--- src/rtl/rx9_align_ctrl.sv ---
// rx9_align_ctrl: LVDS receiver bring-up sequencer (PLL reset, lock wait) and per-channel bit-slip word aligner.
// Latency: start to done = PLLRST_CYC + LOCK_WAIT + 1 + per-channel check/slip time (17 cycles per clean channel).
// No backpressure; all outputs registered; cda/cda_reset are single-cycle pulses, lock loss restarts from lock wait.
module rx9_align_ctrl #(
  parameter int          NCH        = 9,
  parameter int          W          = 10,
  parameter logic [W-1:0] TRAIN     = 10'h3E0,
  parameter int          PLLRST_CYC = 16,
  parameter int          LOCK_WAIT  = 64,
  parameter int          MATCH_CNT  = 16,
  parameter int          SLIP_GAP   = 8
) (
  input  logic             I_clk,
  input  logic             I_rst,
  input  logic             I_start,
  input  logic             I_rx_locked,
  input  logic [NCH*W-1:0] I_rx_data,
  output logic             O_pll_areset,
  output logic [NCH-1:0]   O_rx_cda_reset,
  output logic [NCH-1:0]   O_rx_cda,
  output logic             O_busy,
  output logic             O_done,
  output logic             O_aligned,
  output logic [NCH-1:0]   O_fail_mask
);

  localparam int CNT_A   = (PLLRST_CYC > LOCK_WAIT) ? PLLRST_CYC : LOCK_WAIT;
  localparam int CNT_MAX = (CNT_A > SLIP_GAP) ? CNT_A : SLIP_GAP;
  localparam int CNT_W   = $clog2(CNT_MAX + 1);
  localparam int CH_W    = (NCH > 1) ? $clog2(NCH) : 1;
  localparam int SL_W    = (W > 1) ? $clog2(W) : 1;
  localparam int MC_W    = $clog2(MATCH_CNT + 1);

  localparam logic [CNT_W-1:0] CNT_PLLRST = CNT_W'(PLLRST_CYC);
  localparam logic [CNT_W-1:0] CNT_LOCK   = CNT_W'(LOCK_WAIT);
  localparam logic [CNT_W-1:0] CNT_GAP    = CNT_W'(SLIP_GAP);
  localparam logic [CNT_W-1:0] CNT_ONE    = CNT_W'(1);
  localparam logic [CH_W-1:0]  CH_LAST    = CH_W'(NCH - 1);
  localparam logic [SL_W-1:0]  SLIP_LAST  = SL_W'(W - 1);
  localparam logic [MC_W-1:0]  MC_LAST    = MC_W'(MATCH_CNT - 1);

  typedef enum logic [3:0] {
    ST_IDLE, ST_PLLRST, ST_WLOCK, ST_CDARST, ST_CHECK,
    ST_SLIP, ST_GAP, ST_NEXT, ST_DONE
  } state_t;

  state_t           state_q;
  logic [CNT_W-1:0] cnt_q;
  logic [CH_W-1:0]  ch_q;
  logic [SL_W-1:0]  slips_q;
  logic [MC_W-1:0]  mcnt_q;
  logic             pll_areset_q;
  logic [NCH-1:0]   cda_reset_q;
  logic [NCH-1:0]   cda_q;
  logic             busy_q;
  logic             done_q;
  logic             aligned_q;
  logic [NCH-1:0]   fail_q;

  logic [W-1:0]     ch_word;
  logic             word_match;
  logic             lock_lost;

  // Pick the word of the channel currently being aligned.
  always_comb begin
    ch_word = '0;
    for (int c = 0; c < NCH; c++) begin
      if (ch_q == CH_W'(c)) ch_word = I_rx_data[c*W +: W];
    end
  end

  assign word_match = (ch_word == TRAIN);

  // Lock loss only matters once the PLL has been seen locked; a start in DONE takes priority.
  assign lock_lost = !I_rx_locked &&
                     (state_q inside {ST_CDARST, ST_CHECK, ST_SLIP, ST_GAP, ST_NEXT, ST_DONE}) &&
                     !(state_q == ST_DONE && I_start);

  // Bring-up FSM; pulse outputs default low each cycle and are raised only on entry to their state.
  always_ff @(posedge I_clk) begin
    if (I_rst) begin
      state_q      <= ST_IDLE;
      cnt_q        <= '0;
      ch_q         <= '0;
      slips_q      <= '0;
      mcnt_q       <= '0;
      pll_areset_q <= 1'b0;
      cda_reset_q  <= '0;
      cda_q        <= '0;
      busy_q       <= 1'b0;
      done_q       <= 1'b0;
      aligned_q    <= 1'b0;
      fail_q       <= '0;
    end else begin
      pll_areset_q <= 1'b0;
      cda_reset_q  <= '0;
      cda_q        <= '0;
      if (lock_lost) begin
        // Any pending slip is dropped: cda_q stays at its default of 0.
        state_q   <= ST_WLOCK;
        cnt_q     <= CNT_LOCK;
        fail_q    <= '0;
        done_q    <= 1'b0;
        aligned_q <= 1'b0;
        busy_q    <= 1'b1;
      end else begin
        case (state_q)
          ST_IDLE: begin
            if (I_start) begin
              state_q      <= ST_PLLRST;
              cnt_q        <= CNT_PLLRST;
              pll_areset_q <= 1'b1;
              busy_q       <= 1'b1;
            end
          end
          ST_PLLRST: begin
            if (cnt_q == CNT_ONE) begin
              state_q <= ST_WLOCK;
              cnt_q   <= CNT_LOCK;
            end else begin
              cnt_q        <= cnt_q - CNT_ONE;
              pll_areset_q <= 1'b1;
            end
          end
          ST_WLOCK: begin
            if (!I_rx_locked) begin
              cnt_q <= CNT_LOCK;
            end else if (cnt_q == CNT_ONE) begin
              state_q     <= ST_CDARST;
              cda_reset_q <= '1;
            end else begin
              cnt_q <= cnt_q - CNT_ONE;
            end
          end
          ST_CDARST: begin
            state_q <= ST_CHECK;
            ch_q    <= '0;
            slips_q <= '0;
            mcnt_q  <= '0;
          end
          ST_CHECK: begin
            if (word_match) begin
              mcnt_q <= mcnt_q + MC_W'(1);
              if (mcnt_q == MC_LAST) state_q <= ST_NEXT;
            end else begin
              mcnt_q <= '0;
              if (slips_q == SLIP_LAST) begin
                fail_q[ch_q] <= 1'b1;
                state_q      <= ST_NEXT;
              end else begin
                slips_q <= slips_q + SL_W'(1);
                cda_q   <= NCH'(1) << ch_q;
                state_q <= ST_SLIP;
              end
            end
          end
          ST_SLIP: begin
            cnt_q   <= CNT_GAP;
            state_q <= ST_GAP;
          end
          ST_GAP: begin
            if (cnt_q == CNT_ONE) begin
              mcnt_q  <= '0;
              state_q <= ST_CHECK;
            end else begin
              cnt_q <= cnt_q - CNT_ONE;
            end
          end
          ST_NEXT: begin
            if (ch_q == CH_LAST) begin
              state_q   <= ST_DONE;
              busy_q    <= 1'b0;
              done_q    <= 1'b1;
              aligned_q <= (fail_q == '0);
            end else begin
              ch_q    <= ch_q + CH_W'(1);
              slips_q <= '0;
              mcnt_q  <= '0;
              state_q <= ST_CHECK;
            end
          end
          ST_DONE: begin
            if (I_start) begin
              state_q      <= ST_PLLRST;
              cnt_q        <= CNT_PLLRST;
              pll_areset_q <= 1'b1;
              busy_q       <= 1'b1;
              fail_q       <= '0;
              done_q       <= 1'b0;
              aligned_q    <= 1'b0;
            end
          end
          default: begin
            state_q <= ST_IDLE;
            busy_q  <= 1'b0;
          end
        endcase
      end
    end
  end

  assign O_pll_areset   = pll_areset_q;
  assign O_rx_cda_reset = cda_reset_q;
  assign O_rx_cda       = cda_q;
  assign O_busy         = busy_q;
  assign O_done         = done_q;
  assign O_aligned      = aligned_q;
  assign O_fail_mask    = fail_q;

endmodule

--- config.mk ---
export PLATFORM = ihp-sg13g2
export DESIGN_NAME = rx9_align_ctrl
export DESIGN_NICKNAME = d
export VERILOG_FILES = /design/src/rtl/rx9_align_ctrl.sv
export SDC_FILE = /design/constraint.sdc
export NUM_CORES = 1
export LEC_CHECK = 0
export BUFFER_PORTS_ARGS = -buffer_cell sg13g2_buf_2
export CAP_MARGIN = 5
export CORE_MARGIN = 17
export CORE_UTILIZATION = 45
export DETAILED_ROUTE_END_ITERATION = 6
export GPL_TIMING_DRIVEN = 1
export MAX_ROUTING_LAYER = Metal4
export PLACE_DENSITY = 0.86
export SETUP_SLACK_MARGIN = 0.2
export SLEW_MARGIN = 40
export SYNTH_ARGS = -nofsm -noshare
export SYNTH_HDL_FRONTEND = slang
export SYNTH_SLANG_ARGS = --single-unit
--- constraint.sdc ---
create_clock -name I_clk -period 1.7 [get_ports I_clk]
set_clock_uncertainty 0.15 [all_clocks]
set_input_delay 0.085 -clock I_clk [delete_from_list [all_inputs] [get_ports I_clk]]
set_output_delay 0.085 -clock I_clk [all_outputs]
set_load 0.02 [all_outputs]
==> impl_summary.txt, run 1 <==
----------------------------------------------------
[Detailed routing]
  DRT Pass-1 Iters ... 4
  Wirelength per Cell ... 24.0 µm
  Remaining antenna violation count ... 0
  Mean number of vias per cell ... 5.97
  Total wire length after detailed routing ... 16600 µm
  Total DRC errors in the routed layout ... 0
  Routed vias ... 4131
  Number of design-rule violations left by the first detailed-router iteration ... 419

[Synthesis]
  Cells after Synth ... 447
  Synth Area per Inst ... 14.1 µm²
  Sequential area share after synthesis ... 36.6%
  Unique masters post-synth ... 42
  Predominant post-synthesis flop cell ... sg13g2_dfrbpq_1
  Netlist area before placement ... 6290 µm²
  Number of storage elements in the synthesis netlist ... 47
  Total number of yosys warnings ... 1

[Placed design]
  Weighted congestion at the end of routability-driven global placement ... 0.684
  Port-buffer cells ... 124
  Post-DP HPWL ... 13000 µm
  Cell count after placement ... 641
  Post-Place Setup Slack ... -69.0 ps
  Placement Cell Area ... 7780 µm²

[Worst setup path]
  Number of buffers and inverters on the critical path ... 5
  CP Launch Point ... ch_q[1]
  Stage delay of the slowest cell on the critical path ... 270 ps
  Required time at the worst-slack endpoint ... 1660 ps
  Path type of the worst setup path ... reg -> reg
  Path depth of the worst reg2reg path ... 12
  Type of destination of the critical path ... flip-flop
  Destination of the worst register-to-register timing path ... O_fail_mask[1]
  Critical Path Slowest Stage Cell ... sg13g2_or4_2
  Critical path startpoint category ... flip-flop
  Data arrival time at the worst-slack endpoint ... 1720 ps
  Delay-heaviest family, CP ... simple AND/OR/NAND/NOR gates
  Startpoint of the most critical register-to-register path ... ch_q[1]
  Critical Path, Cell by Cell ... buf_8 -> buf_1 -> buf_1 -> inv_2 -> nand3_1 -> a21oi_1 -> or4_2 -> nand4_1 -> buf_2 -> o21ai_1 -> or4_2 -> o21ai_1
  Critical path peak fanout ... 8
  Worst reg2reg setup slack ... -60 ps

[Timing]
  Highest Clock Rate ... 568 MHz
  Hold_ws ... 31.6 ps
  Final hold violations ... 0
  Total setup violations reported at the end of the flow ... 25
  Setup TNS ... -839 ps
  Post-layout min period ... 1760 ps
  Unrepaired setup endpoints after global routing ... yes
  Transition time at the pin with the least slew margin ... 248 ps
  Relative max-transition margin ... 90.1%
  Final Slew Violations ... 0
  Max-fanout violation count ... 0
  Setup ws final ... -59.3 ps
  Final period util ... 103%

[Global routing]
  First-pass GRT wire length ... 25400 µm
  Via count of the first global-routing pass ... 3993
  Number of antenna violations at the first check in global routing ... 0
  Residual overflow from global routing ... 0
  Maximum number of pins on one net before global-route repair ... 9
  Total routing usage reported by global routing ... 13.1%

[Status]
  Violated checks ... setup timing
  Result of the run ... complete, but fails checks

[Die]
  Core Area ... 13300 µm²
  Num ports ... 125
  Die height ... 152 µm
  # Taps ... 0
  DIE AREA ... 23200 µm²
  Cell Rows ... 30
  Die Width ... 152 µm
  Starting Density ... 47.1%

[Cells and area]
  Number of filler cells placed in the layout ... 683
  Area occupied by multi-input gates ... 3450 µm²
  Final #Nets ... 781
  Fraction of final layout cells with drive strength greater than 1 ... 31.4%
  Summed area of non-filler cells in the final layout ... 8480 µm²
  Layout area overhead ... 34.9%
  Total area of sequential cells ... 2310 µm²
  Ant. Diodes ... 0
  Utilization after layout ... 63.6%
  Non-filler cells in the finished layout ... 692

[Pwr]
  Areal power density over the cells ... 362 nW/µm²
  Leakage power ... 360 nW
  Total power after layout ... 3.07 mW
  Worst-case vdd ir drop ... 9430 µV

[Hold path]
  Hold Path Origin ... I_rx_locked
  Worst Hold Path Cells ... 5
  Class of the tightest hold or removal check ... in -> reg
  Hold path endpoint ... O_rx_cda_reset[7]

[Clock tree]
  Number of buffers between clock root and the deepest sink ... 2
  TritonCTS sink count ... 47
  Total CTS buffers ... 9
  CTS Root Cell ... sg13g2_buf_4
  H-Tree Level Count ... 3
  Clock latency on the worst-skew pair ... 240 ps
  Clock slew at reported path FFs ... 50 ps
  TritonCTS clock tree ... done

[Job]
  Total of max-cap violations ... 0

----------------------------------------------------
==> cells by family after synthesis <==
logic type	share of synthesized area [%]
buffers and inverters	10.5
XOR/XNOR	0.231
AO/OA/AOI/OAI	15.9
multiplexers	3.55
AND/OR/NAND/NOR	33.0
other	0.115
flip-flops	36.6
==> registers in the layout (all words and copies together), names as in the netlist <==
name,count
O_fail_mask,9
O_rx_cda,9
cnt_q,7
mcnt_q,5
ch_q,4
slips_q,4
state_q,4
O_aligned,1
O_busy,1
O_done,1
O_pll_areset,1
O_rx_cda_reset,1
==> area by class of cell <==
type	count	share of cell area (%)
clock buffers	15	2.05
clock inverters	1	0.0642
inverters	23	1.54
multi-input cells	337	40.6
flip-flops and latches	47	27.3
tie cells	47	4.02
repair buffers	222	24.4
==> repair_timing <==
item,CTS,global route
hold buffers,4,0
endpoints found under the setup margin,40,45
gates resized for setup,31,25
hold endpoints to repair,4,0
setup buffers,16,15
pin swaps,23,23
==> worst register-to-register path, stage by stage, from the launching register on <==
cell             delay [ps]
sg13g2_dfrbpq_2         220
sg13g2_buf_8            100
sg13g2_buf_1             70
sg13g2_buf_1             80
sg13g2_inv_2             40
sg13g2_nand3_1           50
sg13g2_a21oi_1           70
sg13g2_or4_2            270
sg13g2_nand4_1           70
sg13g2_buf_2            100
sg13g2_o21ai_1           80
sg13g2_or4_2            230
sg13g2_o21ai_1           90
==> metal layers <==
metal | track usage [%] | routed length, µm | up-vias
Metal4 | 0.433 | 1220 | 0
Metal2 | 27.1 | 9160 | 1834
Metal1 | - | - | 2045
Metal3 | 12.2 | 6230 | 252
Metal5 | - | 0 | -
==> cell usage after synthesis, types with 2 or more instances <==
cell | count | area share, %
sg13g2_dfrbpq_1 | 47 | 37
sg13g2_nor2_1 | 43 | 5.0
sg13g2_o21ai_1 | 42 | 6.1
sg13g2_nand2_1 | 36 | 4.2
sg13g2_a21oi_1 | 33 | 4.8
sg13g2_buf_1 | 23 | 2.7
sg13g2_inv_1 | 22 | 1.9
sg13g2_a22oi_1 | 21 | 3.6
sg13g2_nor2b_1 | 21 | 3.0
sg13g2_nand2b_1 | 18 | 2.6
sg13g2_nand3_1 | 17 | 2.5
sg13g2_nor4_1 | 16 | 2.8
sg13g2_nor3_1 | 15 | 2.2
sg13g2_and2_1 | 13 | 1.9
sg13g2_nand4_1 | 11 | 1.9
sg13g2_buf_8 | 9 | 3.4
sg13g2_mux2_1 | 7 | 2.0
sg13g2_nand3b_1 | 7 | 1.4
sg13g2_or4_2 | 5 | 1.3
sg13g2_a21o_1 | 4 | 0.81
sg13g2_buf_4 | 3 | 0.69
sg13g2_nor2b_2 | 3 | 0.61
sg13g2_or4_1 | 3 | 0.69
sg13g2_a221oi_1 | 2 | 0.46
sg13g2_and3_1 | 2 | 0.40
sg13g2_and4_2 | 2 | 0.52
sg13g2_buf_16 | 2 | 1.4
sg13g2_buf_2 | 2 | 0.29
sg13g2_mux4_1 | 2 | 1.2
sg13g2_nor2_2 | 2 | 0.35
sg13g2_or2_1 | 2 | 0.29
sg13g2_or2_2 | 2 | 0.35
==> report_power, final <==
group	switching (mW)	internal, mW	total [mW]
clock network	0.262	0.236	0.498
registers	0.0590	1.63	1.69
logic	0.491	0.390	0.882
total	0.812	2.26	3.07
==> how the worst max path moves through the flow <==
| stage | to | slack (ps) | cells after the start |
|---|---|---|---|
| 2_1_floorplan | state_q[0] | 70 | 10 |
| 3_3_place_gp | mcnt_q[0] | 10 | 11 |
| 3_5_place_dp | O_rx_cda[4] | -70 | 11 |
| 4_1_cts | mcnt_q[0] | 0.2 | 11 |
| 5_1_grt | O_fail_mask[2] | -150 | 12 |
| 6_report | O_fail_mask[1] | -60 | 12 |
==> layout by cell type (no fill, tap or decap), types with 8 or more instances in the layout <==
cell type	n
sg13g2_buf_2	141
sg13g2_nand2_1	34
sg13g2_nand2b_1	18
sg13g2_nor3_1	11
sg13g2_and2_1	12
sg13g2_nand4_1	11
sg13g2_nor2_1	36
sg13g2_a22oi_1	21
sg13g2_dfrbpq_1	41
sg13g2_nor2b_1	18
sg13g2_nand3_1	17
sg13g2_buf_1	71
sg13g2_o21ai_1	42
sg13g2_tiehi	47
sg13g2_a21oi_2	8
sg13g2_buf_8	9
sg13g2_inv_1	21
sg13g2_a21oi_1	26
sg13g2_nor2_2	9
sg13g2_nor4_1	15
sg13g2_buf_4	12
Power figures use the tool's default switching activity.
==> run 2: changes to the inputs <==
Settings changed: REMOVE_ABC_BUFFERS from default to 1.
==> run 2 against run 1 <==
Compared with the run above:
- the flow still finishes with violations (setup timing)
- combinational power rose by 8.4%
- die area is the same
- power up 0.73%
- first-iteration DRC count decreased by 2.1%
- count of clock-buffer cells in the layout is 6 lower
- critical path type unchanged
- critical endpoint is now slips_q[3]
- largest cell class unchanged
==> impl_summary.txt, run 2 (synthesized netlist as in run 1, its figures left out) <==
----------------------------------------------------
[Global routing]
  First-pass GRT wire length ... 26600 µm (was 25400 µm)
  Maximum number of pins on one net before global-route repair ... 9 (unchanged)
  Residual overflow from global routing ... 0 (unchanged)
  Total routing usage reported by global routing ... 13.5% (was 13.1%)
  Number of antenna violations at the first check in global routing ... 0 (unchanged)
  Via count of the first global-routing pass ... 4102 (was 3993)

[Worst setup path]
  Critical path peak fanout ... 8 (unchanged)
  Stage delay of the slowest cell on the critical path ... 240 ps (was 270 ps)
  Data arrival time at the worst-slack endpoint ... 1750 ps (was 1720 ps)
  Delay-heaviest family, CP ... simple AND/OR/NAND/NOR gates (unchanged)
  Path type of the worst setup path ... reg -> reg (unchanged)
  Required time at the worst-slack endpoint ... 1650 ps (was 1660 ps)
  Critical Path Slowest Stage Cell ... sg13g2_dfrbpq_2 (was sg13g2_or4_2)
  Critical Path, Cell by Cell ... buf_8 -> nor2b_2 -> nor2b_1 -> or4_2 -> buf_2 -> buf_1 -> nand4_1 -> nor4_2 -> buf_2 -> o21ai_1 -> a21oi_1 (was buf_8 -> buf_1 -> buf_1 -> inv_2 -> nand3_1 -> a21oi_1 -> or4_2 -> nand4_1 -> buf_2 -> o21ai_1 -> or4_2 -> o21ai_1)
  Crit path top cell by count ... sg13g2_buf_2
  Number of buffers and inverters on the critical path ... 4 (was 5)
  Type of destination of the critical path ... flip-flop (unchanged)
  Critical path startpoint category ... flip-flop (unchanged)

[Clock tree]
  Number of buffers between clock root and the deepest sink ... 2 (unchanged)
  Clock latency on the worst-skew pair ... 230 ps (was 240 ps)
  Clock slew at reported path FFs ... 60 ps (was 50 ps)
  TritonCTS clock tree ... done (unchanged)
  TritonCTS sink count ... 47 (unchanged)
  Total CTS buffers ... 9 (unchanged)
  CTS Root Cell ... sg13g2_buf_4 (unchanged)
  H-Tree Level Count ... 3 (unchanged)

[Timing]
  Transition time at the pin with the least slew margin ... 351 ps (was 248 ps)
  Final Slew Violations ... 0 (unchanged)
  Total setup violations reported at the end of the flow ... 29 (was 25)
  Relative max-transition margin ... 86.0% (was 90.1%)
  Final hold violations ... 0 (unchanged)
  Setup ws final ... -99.7 ps (was -59.3 ps)
  Unrepaired setup endpoints after global routing ... yes (unchanged)
  Post-layout min period ... 1800 ps (was 1760 ps)
  Highest Clock Rate ... 556 MHz (was 568 MHz)
  Final period util ... 106% (was 103%)
  Max-fanout violation count ... 0 (unchanged)

[Cells and area]
  Leading cell types in the layout, fill and taps excluded ... sg13g2_buf_2 (143), sg13g2_buf_1 (78), sg13g2_tiehi (47), sg13g2_dfrbpq_1 (42), sg13g2_o21ai_1 (42) (was sg13g2_buf_2 (141), sg13g2_buf_1 (71), sg13g2_tiehi (47), sg13g2_o21ai_1 (42), sg13g2_dfrbpq_1 (41))
  Fraction of final layout cells with drive strength greater than 1 ... 32.0% (was 31.4%)
  Summed area of non-filler cells in the final layout ... 8590 µm² (was 8480 µm²)
  Non-filler cells in the finished layout ... 700 (was 692)
  Ant. Diodes ... 0 (unchanged)
  Number of filler cells placed in the layout ... 682 (was 683)
  Layout area overhead ... 36.7% (was 34.9%)
  Final #Nets ... 795 (was 781)
  Leading cell type in the layout, fill and taps excluded ... sg13g2_buf_2 (unchanged)

[Pwr]
  Combinational share of power ... 30.9% (was 28.7%)
  Switching power of the nets ... 0.836 mW (was 0.812 mW)
  Relative contribution of the clock network to total power ... 14.5% (was 16.2%)
  Areal power density over the cells ... 360 nW/µm² (was 362 nW/µm²)
  Share of total power in sequential cells ... 54.6% (was 55.1%)
  Worst-case vdd ir drop ... 5960 µV (was 9430 µV)
  Leakage power ... 352 nW (was 360 nW)
  Internal portion of total power ... 2.26 mW (about the same)
  Net switching fraction of the power ... 27.0% (was 26.4%)
  Total power after layout ... 3.09 mW (was 3.07 mW)

[Die]
  Core Area ... 13300 µm² (unchanged)
  Starting Density ... 47.1% (unchanged)
  DIE AREA ... 23200 µm² (unchanged)
  Die height ... 152 µm (unchanged)
  Num ports ... 125 (unchanged)
  Die Width ... 152 µm (unchanged)
  Cell Rows ... 30 (unchanged)
  # Taps ... 0 (unchanged)

[Detailed routing]
  Number of design-rule violations left by the first detailed-router iteration ... 410 (was 419)
  Total DRC errors in the routed layout ... 0 (unchanged)
  Remaining antenna violation count ... 0 (unchanged)
  Metal2 wire length ... 9430 µm (was 9160 µm)
  Routed vias ... 4292 (was 4131)
  DRT Pass-1 Iters ... 4 (unchanged)
  Total Metal3 wirelength after detailed routing ... 6710 µm (was 6230 µm)
  Wirelength per Cell ... 25.6 µm (was 24.0 µm)
  Mean number of vias per cell ... 6.13 (was 5.97)
  Length of routed Metal4 wiring ... 1790 µm (was 1220 µm)
  Total wire length after detailed routing ... 17900 µm (was 16600 µm)

[Placed design]
  Cell count after placement ... 654 (was 641)
  Port-buffer cells ... 124 (unchanged)
  Placement Cell Area ... 7850 µm² (was 7780 µm²)
  Weighted congestion at the end of routability-driven global placement ... 0.663 (was 0.684)
  Post-DP HPWL ... 13500 µm (was 13000 µm)

[Status]
  Violated checks ... setup timing (unchanged)
  Result of the run ... complete, but fails checks (unchanged)

[Job]
  Total of max-cap violations ... 0 (unchanged)

[Hold path]
  Class of the tightest hold or removal check ... in -> reg (unchanged)

----------------------------------------------------
==> run 2: changes by cell type in the layout (fill, tap and decap cells not counted), moves of 2 or more <==
cell / before / now
sg13g2_dlygate4sd3_1: 4 / 1
sg13g2_a21oi_1: 26 / 28
sg13g2_buf_4: 12 / 10
sg13g2_buf_1: 71 / 78
sg13g2_nand2_1: 34 / 32
sg13g2_nor2_1: 36 / 34
sg13g2_buf_8: 9 / 13
sg13g2_buf_2: 141 / 143
sg13g2_a21oi_2: 8 / 6
sg13g2_nor2_2: 9 / 11
sg13g2_nand2_2: 3 / 5
==> run 2: repair_timing <==
action	CTS	global route
setup endpoints to repair	40	44
setup buffers	18	17
hold buffers	1	0
gates resized for setup	36	29
pin swaps	30	17
endpoints found under the hold margin	2	0
==> run 2: per-stage QoR <==
stage                     TNS (ps)  utilization, %  hold slack [ps]  setup WS (ps)
final                        -1650            64.4             63.0          -99.7
after global routing         -4350            64.4             70.8           -189
after CTS                    -70.0            62.3             25.3          -21.1
after detailed placement      -756            58.9              137          -79.1
after global placement           0            58.9              132           7.24
after floorplan              -2120               -            -12.3           -143
==> run 2: worst reg2reg max path, stage delays in order, from the launching register on <==
cell and delay (ps):
sg13g2_dfrbpq_2 240, sg13g2_buf_8 100, sg13g2_nor2b_2 160, sg13g2_nor2b_1 170
sg13g2_or4_2 130, sg13g2_buf_2 80, sg13g2_buf_1 80, sg13g2_nand4_1 140
sg13g2_nor4_2 150, sg13g2_buf_2 120, sg13g2_o21ai_1 70, sg13g2_a21oi_1 70
==> run 2: layer usage <==
metal / vias up / GRT usage, % / part of all wire [%]
Metal5: - / - / 0
Metal4: 0 / 0.335 / 10
Metal3: 278 / 13.4 / 37
Metal2: 1949 / 26.9 / 53
Metal1: 2065 / - / -
==> run 2: path summary, 6_finish.rpt <==
path,startpoint,endpoint,slack [ps],cells after the start
worst max-delay path,ch_q[2],slips_q[3],-100,11
worst min-delay path,I_start,cnt_q[4],60,5
worst max register to register,ch_q[2],slips_q[3],-100,11
worst min register to register,O_fail_mask[7],O_fail_mask[7],150,2
==> run 2: final cells by class <==
class | count | area [µm²] | share of cell area, %
Multi-Input combinational cell | 337 | 3470 | 40.4
Sequential cell | 47 | 2310 | 26.9
Timing Repair Buffer | 236 | 2200 | 25.6
Tie cell | 47 | 341 | 3.97
Clock buffer | 9 | 131 | 1.52
Inverter | 23 | 129 | 1.50
Clock inverter | 1 | 5.44 | 0.0633
==> run 2: power groups by stage <==
stage	logic, mW	clock network [mW]	registers [mW]
floorplan	0.492	0	1.72
global placement	0.752	0	1.70
detailed placement	0.778	0	1.71
CTS	0.821	0.454	1.69
global route	1.05	0.492	1.70
finish	0.956	0.448	1.69
==> run 3: changes to the inputs <==
Settings changed: ABC_AREA from default to 1, PLACE_DENSITY 0.86 to 0.87, SETUP_SLACK_MARGIN 0.2 to default.
==> run 3 against run 2 <==
Compared with the run above:
- utilization is 0.65 points lower
- cell count is 0.14% higher
- synthesized area is 6.5% lower
- count of clock-buffer cells in the layout unchanged
- hold slack gained 110 ps
- largest power group unchanged
- combinational power is 0.9% higher
- power is 1.0% higher
- critical path depth grew 3
- register-to-register slack improved by 60 ps
- non-clock buffer count fell by 46
- the flow still finishes with violations (setup timing)
- sequential power grew 2%
==> impl_summary.txt, run 3 <==
----------------------------------------------------
[Synthesis]
  Total number of yosys warnings ... 1 (unchanged)
  Area fraction of the dominant cell type after synthesis ... 39.2% (was 36.6%)
  Area share of xor/xnor cells in the synthesized design ... 0.247% (was 0.231%)
  Cell type contributing the most total cell area after synthesis ... sg13g2_dfrbpq_1 (unchanged)
  Post-synth top cells ... sg13g2_nand2_1 (85), sg13g2_nor2_1 (71), sg13g2_inv_1 (54), sg13g2_dfrbpq_1 (47), sg13g2_a21oi_1 (40) (was sg13g2_dfrbpq_1 (47), sg13g2_nor2_1 (43), sg13g2_o21ai_1 (42), sg13g2_nand2_1 (36), sg13g2_a21oi_1 (33))
  Sequential area share after synthesis ... 39.2% (was 36.6%)
  Cells after Synth ... 475 (was 447)
  Synth area leaders ... sg13g2_dfrbpq_1 (39%), sg13g2_nand2_1 (10%), sg13g2_nor2_1 (8.8%) (was sg13g2_dfrbpq_1 (37%), sg13g2_o21ai_1 (6.1%), sg13g2_nor2_1 (5.0%))
  Fraction of the mapped netlist area in compound gates ... 11.3% (was 15.9%)
  Synth Area per Inst ... 12.4 µm² (was 14.1 µm²)
  Multiplexer fraction of the synthesized cell area ... 0% (was 3.55%)
  Combinational family with the most area after synthesis ... simple AND/OR/NAND/NOR gates (unchanged)
  Number of storage elements in the synthesis netlist ... 47 (unchanged)
  Unique masters post-synth ... 29 (was 42)
  Netlist area before placement ... 5880 µm² (was 6290 µm²)
  Most common cell in the netlist ... sg13g2_nand2_1 (was sg13g2_dfrbpq_1)
  Simple-Gate Fraction of Synth Area ... 38.8% (was 33.0%)
  Predominant post-synthesis flop cell ... sg13g2_dfrbpq_1 (unchanged)

[Worst setup path]
  Stage delay of the slowest cell on the critical path ... 230 ps (was 240 ps)
  Type of destination of the critical path ... flip-flop (unchanged)
  Destination of the worst register-to-register timing path ... O_fail_mask[0] (was slips_q[3])
  Critical path startpoint category ... flip-flop (unchanged)
  Required time at the worst-slack endpoint ... 1660 ps (was 1650 ps)
  Path depth of the worst reg2reg path ... 14 (was 11)
  Number of buffers and inverters on the critical path ... 2 (was 4)
  Startpoint of the most critical register-to-register path ... ch_q[2] (unchanged)
  Critical Path, Cell by Cell ... nor2_2 -> buf_1 -> nand2_2 -> nor2_1 -> nor2_1 -> nand2_2 -> nor2_2 -> nand2_2 -> nor2_2 -> and2_2 -> o21ai_1 -> buf_4 -> nand2b_1 -> a21oi_1 (was buf_8 -> nor2b_2 -> nor2b_1 -> or4_2 -> buf_2 -> buf_1 -> nand4_1 -> nor4_2 -> buf_2 -> o21ai_1 -> a21oi_1)
  Critical Path Slowest Stage Cell ... sg13g2_dfrbpq_2 (unchanged)
  Delay-heaviest family, CP ... simple AND/OR/NAND/NOR gates (unchanged)
  Data arrival time at the worst-slack endpoint ... 1700 ps (was 1750 ps)
  Path type of the worst setup path ... reg -> reg (unchanged)
  Critical path peak fanout ... 7 (was 8)
  Worst reg2reg setup slack ... -40 ps (was -100 ps)

[Global routing]
  Number of antenna violations at the first check in global routing ... 0 (unchanged)
  Via count of the first global-routing pass ... 3530 (was 4102)
  First-pass GRT wire length ... 22800 µm (was 26600 µm)
  Total routing usage reported by global routing ... 12.6% (was 13.5%)
  Residual overflow from global routing ... 0 (unchanged)
  Maximum number of pins on one net before global-route repair ... 9 (unchanged)

[Cells and area]
  Final #Nets ... 796 (was 795)
  Layout area overhead ... 35.3% (was 36.7%)
  Summed area of non-filler cells in the final layout ... 7950 µm² (was 8590 µm²)
  Leading cell type in the layout, fill and taps excluded ... sg13g2_buf_2 (unchanged)
  Number of filler cells placed in the layout ... 658 (was 682)
  Leading cell types in the layout, fill and taps excluded ... sg13g2_buf_2 (133), sg13g2_nand2_1 (74), sg13g2_nor2_1 (65), sg13g2_inv_1 (53), sg13g2_buf_1 (48) (was sg13g2_buf_2 (143), sg13g2_buf_1 (78), sg13g2_tiehi (47), sg13g2_dfrbpq_1 (42), sg13g2_o21ai_1 (42))
  Ant. Diodes ... 0 (unchanged)
  Fraction of final layout cells with drive strength greater than 1 ... 31.1% (was 32.0%)

[Placed design]
  Port-buffer cells ... 124 (unchanged)
  Placement Cell Area ... 7330 µm² (was 7850 µm²)
  Weighted congestion at the end of routability-driven global placement ... 0.632 (was 0.663)
  Post-DP HPWL ... 12400 µm (was 13500 µm)

[Timing]
  Highest Clock Rate ... 575 MHz (was 556 MHz)
  Setup ws final ... -37.8 ps (was -99.7 ps)
  Final hold violations ... 0 (unchanged)
  Final Slew Violations ... 0 (unchanged)
  Total setup violations reported at the end of the flow ... 7 (was 29)
  Final period util ... 102% (was 106%)
  Relative max-transition margin ... 90.7% (was 86.0%)
  Unrepaired setup endpoints after global routing ... yes (unchanged)
  Post-layout min period ... 1740 ps (was 1800 ps)
  Max-fanout violation count ... 0 (unchanged)
  Hold_ws ... 168 ps (was 63.0 ps)
  Transition time at the pin with the least slew margin ... 232 ps (was 351 ps)

[Clock tree]
  Clock slew at reported path FFs ... 50 ps (was 60 ps)
  CTS Root Cell ... sg13g2_buf_4 (unchanged)
  TritonCTS clock tree ... done (unchanged)
  H-Tree Level Count ... 3 (unchanged)
  Number of buffers between clock root and the deepest sink ... 2 (unchanged)
  Total CTS buffers ... 9 (unchanged)
  TritonCTS sink count ... 47 (unchanged)
  Clock latency on the worst-skew pair ... 230 ps (about the same)

[Die]
  Core Area ... 12500 µm² (was 13300 µm²)
  Cell Rows ... 29 (was 30)
  # Taps ... 0 (unchanged)
  Die Width ... 148 µm (was 152 µm)
  Starting Density ... 47.2% (was 47.1%)
  DIE AREA ... 22000 µm² (was 23200 µm²)
  Num ports ... 125 (unchanged)
  Die height ... 148 µm (was 152 µm)

[Hold path]
  Hold Path Origin ... O_fail_mask[6] (was I_start)
  Hold path endpoint ... O_fail_mask[6] (was cnt_q[4])
  Class of the tightest hold or removal check ... reg -> reg (was in -> reg)
  Worst Hold Path Cells ... 2 (was 5)

[Status]
  Result of the run ... complete, but fails checks (unchanged)
  Violated checks ... setup timing (unchanged)

[Detailed routing]
  Mean number of vias per cell ... 5.56 (was 6.13)
  Remaining antenna violation count ... 0 (unchanged)
  Routed vias ... 3901 (was 4292)
  DRT Pass-1 Iters ... 4 (unchanged)
  Wirelength per Cell ... 22.1 µm (was 25.6 µm)
  Length of routed Metal4 wiring ... 997 µm (was 1790 µm)
  Total Metal3 wirelength after detailed routing ... 5490 µm (was 6710 µm)
  Total wire length after detailed routing ... 15500 µm (was 17900 µm)
  Total DRC errors in the routed layout ... 0 (unchanged)
  Metal2 wire length ... 8980 µm (was 9430 µm)
  Number of design-rule violations left by the first detailed-router iteration ... 232 (was 410)

[Pwr]
  Worst-case vdd ir drop ... 7960 µV (was 5960 µV)
  Leakage power ... 327 nW (was 352 nW)
  Total power after layout ... 3.13 mW (was 3.09 mW)
  Areal power density over the cells ... 393 nW/µm² (was 360 nW/µm²)

[Job]
  Total of max-cap violations ... 0 (unchanged)

----------------------------------------------------
[run 3: cell types whose count changed after synthesis, sizes merged, moves of 14 or more]
cell   before  now
buf        39   20
nand2      37   96
nand3      17   34
nor2       45   88
a22oi      21    7
inv        23   63
o21ai      42   19
[run 3: repair_timing]
action,CTS,global route
setup buffers,2,32
endpoints found under the setup margin,26,38
gates cloned,0,0
pin swaps,2,25
gates resized for setup,5,36
endpoints found under the hold margin,4,0
hold buffers,3,0
[run 3: layout make-up]
type | instances | area (µm²) | share of cell area, %
tie | 47 | 341 | 4.29
clock buffer | 9 | 131 | 1.64
timing repair buffer | 190 | 1730 | 21.7
inverter | 63 | 370 | 4.65
clock inverter | 1 | 5.44 | 0.0684
multi-input combinational | 344 | 3070 | 38.6
sequential | 47 | 2310 | 29.0
[run 3: layer usage]
layer	global-route usage, %	part of all wire, %	up-vias
Metal1	-	-	1956
Metal2	26.5	58	1753
Metal5	-	0	-
Metal4	0	6.4	0
Metal3	11.7	35	192
[run 3: logic make-up after synthesis]
group | Yosys count
and+or+nand+nor | 273
AOI/OAI and AO/OA | 70
xor gates and xnor gates | 1
other | 1
buffers and inverters | 83
DFF | 47
[run 3: worst max path at each step]
stage,endpoint,cells past startpoint,from,slack [ps]
2_1_floorplan,O_fail_mask[8],12,ch_q[0],100
3_3_place_gp,O_fail_mask[0],14,ch_q[2],10
3_5_place_dp,O_fail_mask[7],14,ch_q[2],-80
4_1_cts,O_fail_mask[7],14,ch_q[0],-3
5_1_grt,state_q[1],15,ch_q[3],-120
6_report,O_fail_mask[0],14,ch_q[2],-40
[run 3: worst register-to-register path: cells and delay by family, from the launching register on]
kind | cells | stage delay (ps)
buf+inv | 2 | 280
flops | 1 | 230
compound gates | 2 | 220
simple gates | 10 | 710
[run 3: through the flow]
| step | worst slack (ps) | setup TNS (ps) | utilization [%] | std cells |
|---|---|---|---|---|
| 3_3_place_gp | 10.3 | 0 | 58.8 | 654 |
| 2_1_floorplan | 96.7 | 0 | - | 501 |
| 4_1_cts | -2.62 | -2.62 | 60.5 | 669 |
| 6_report | -37.8 | -144 | 63.8 | 701 |
| 5_1_grt | -118 | -1750 | 63.8 | 701 |
| 3_5_place_dp | -83.7 | -820 | 58.8 | 654 |
[run 3: where the power goes]
group	internal (mW)	total [mW]	switching (mW)
Combinational	0.374	0.965	0.590
Sequential	1.66	1.73	0.0718
Clock	0.196	0.430	0.234
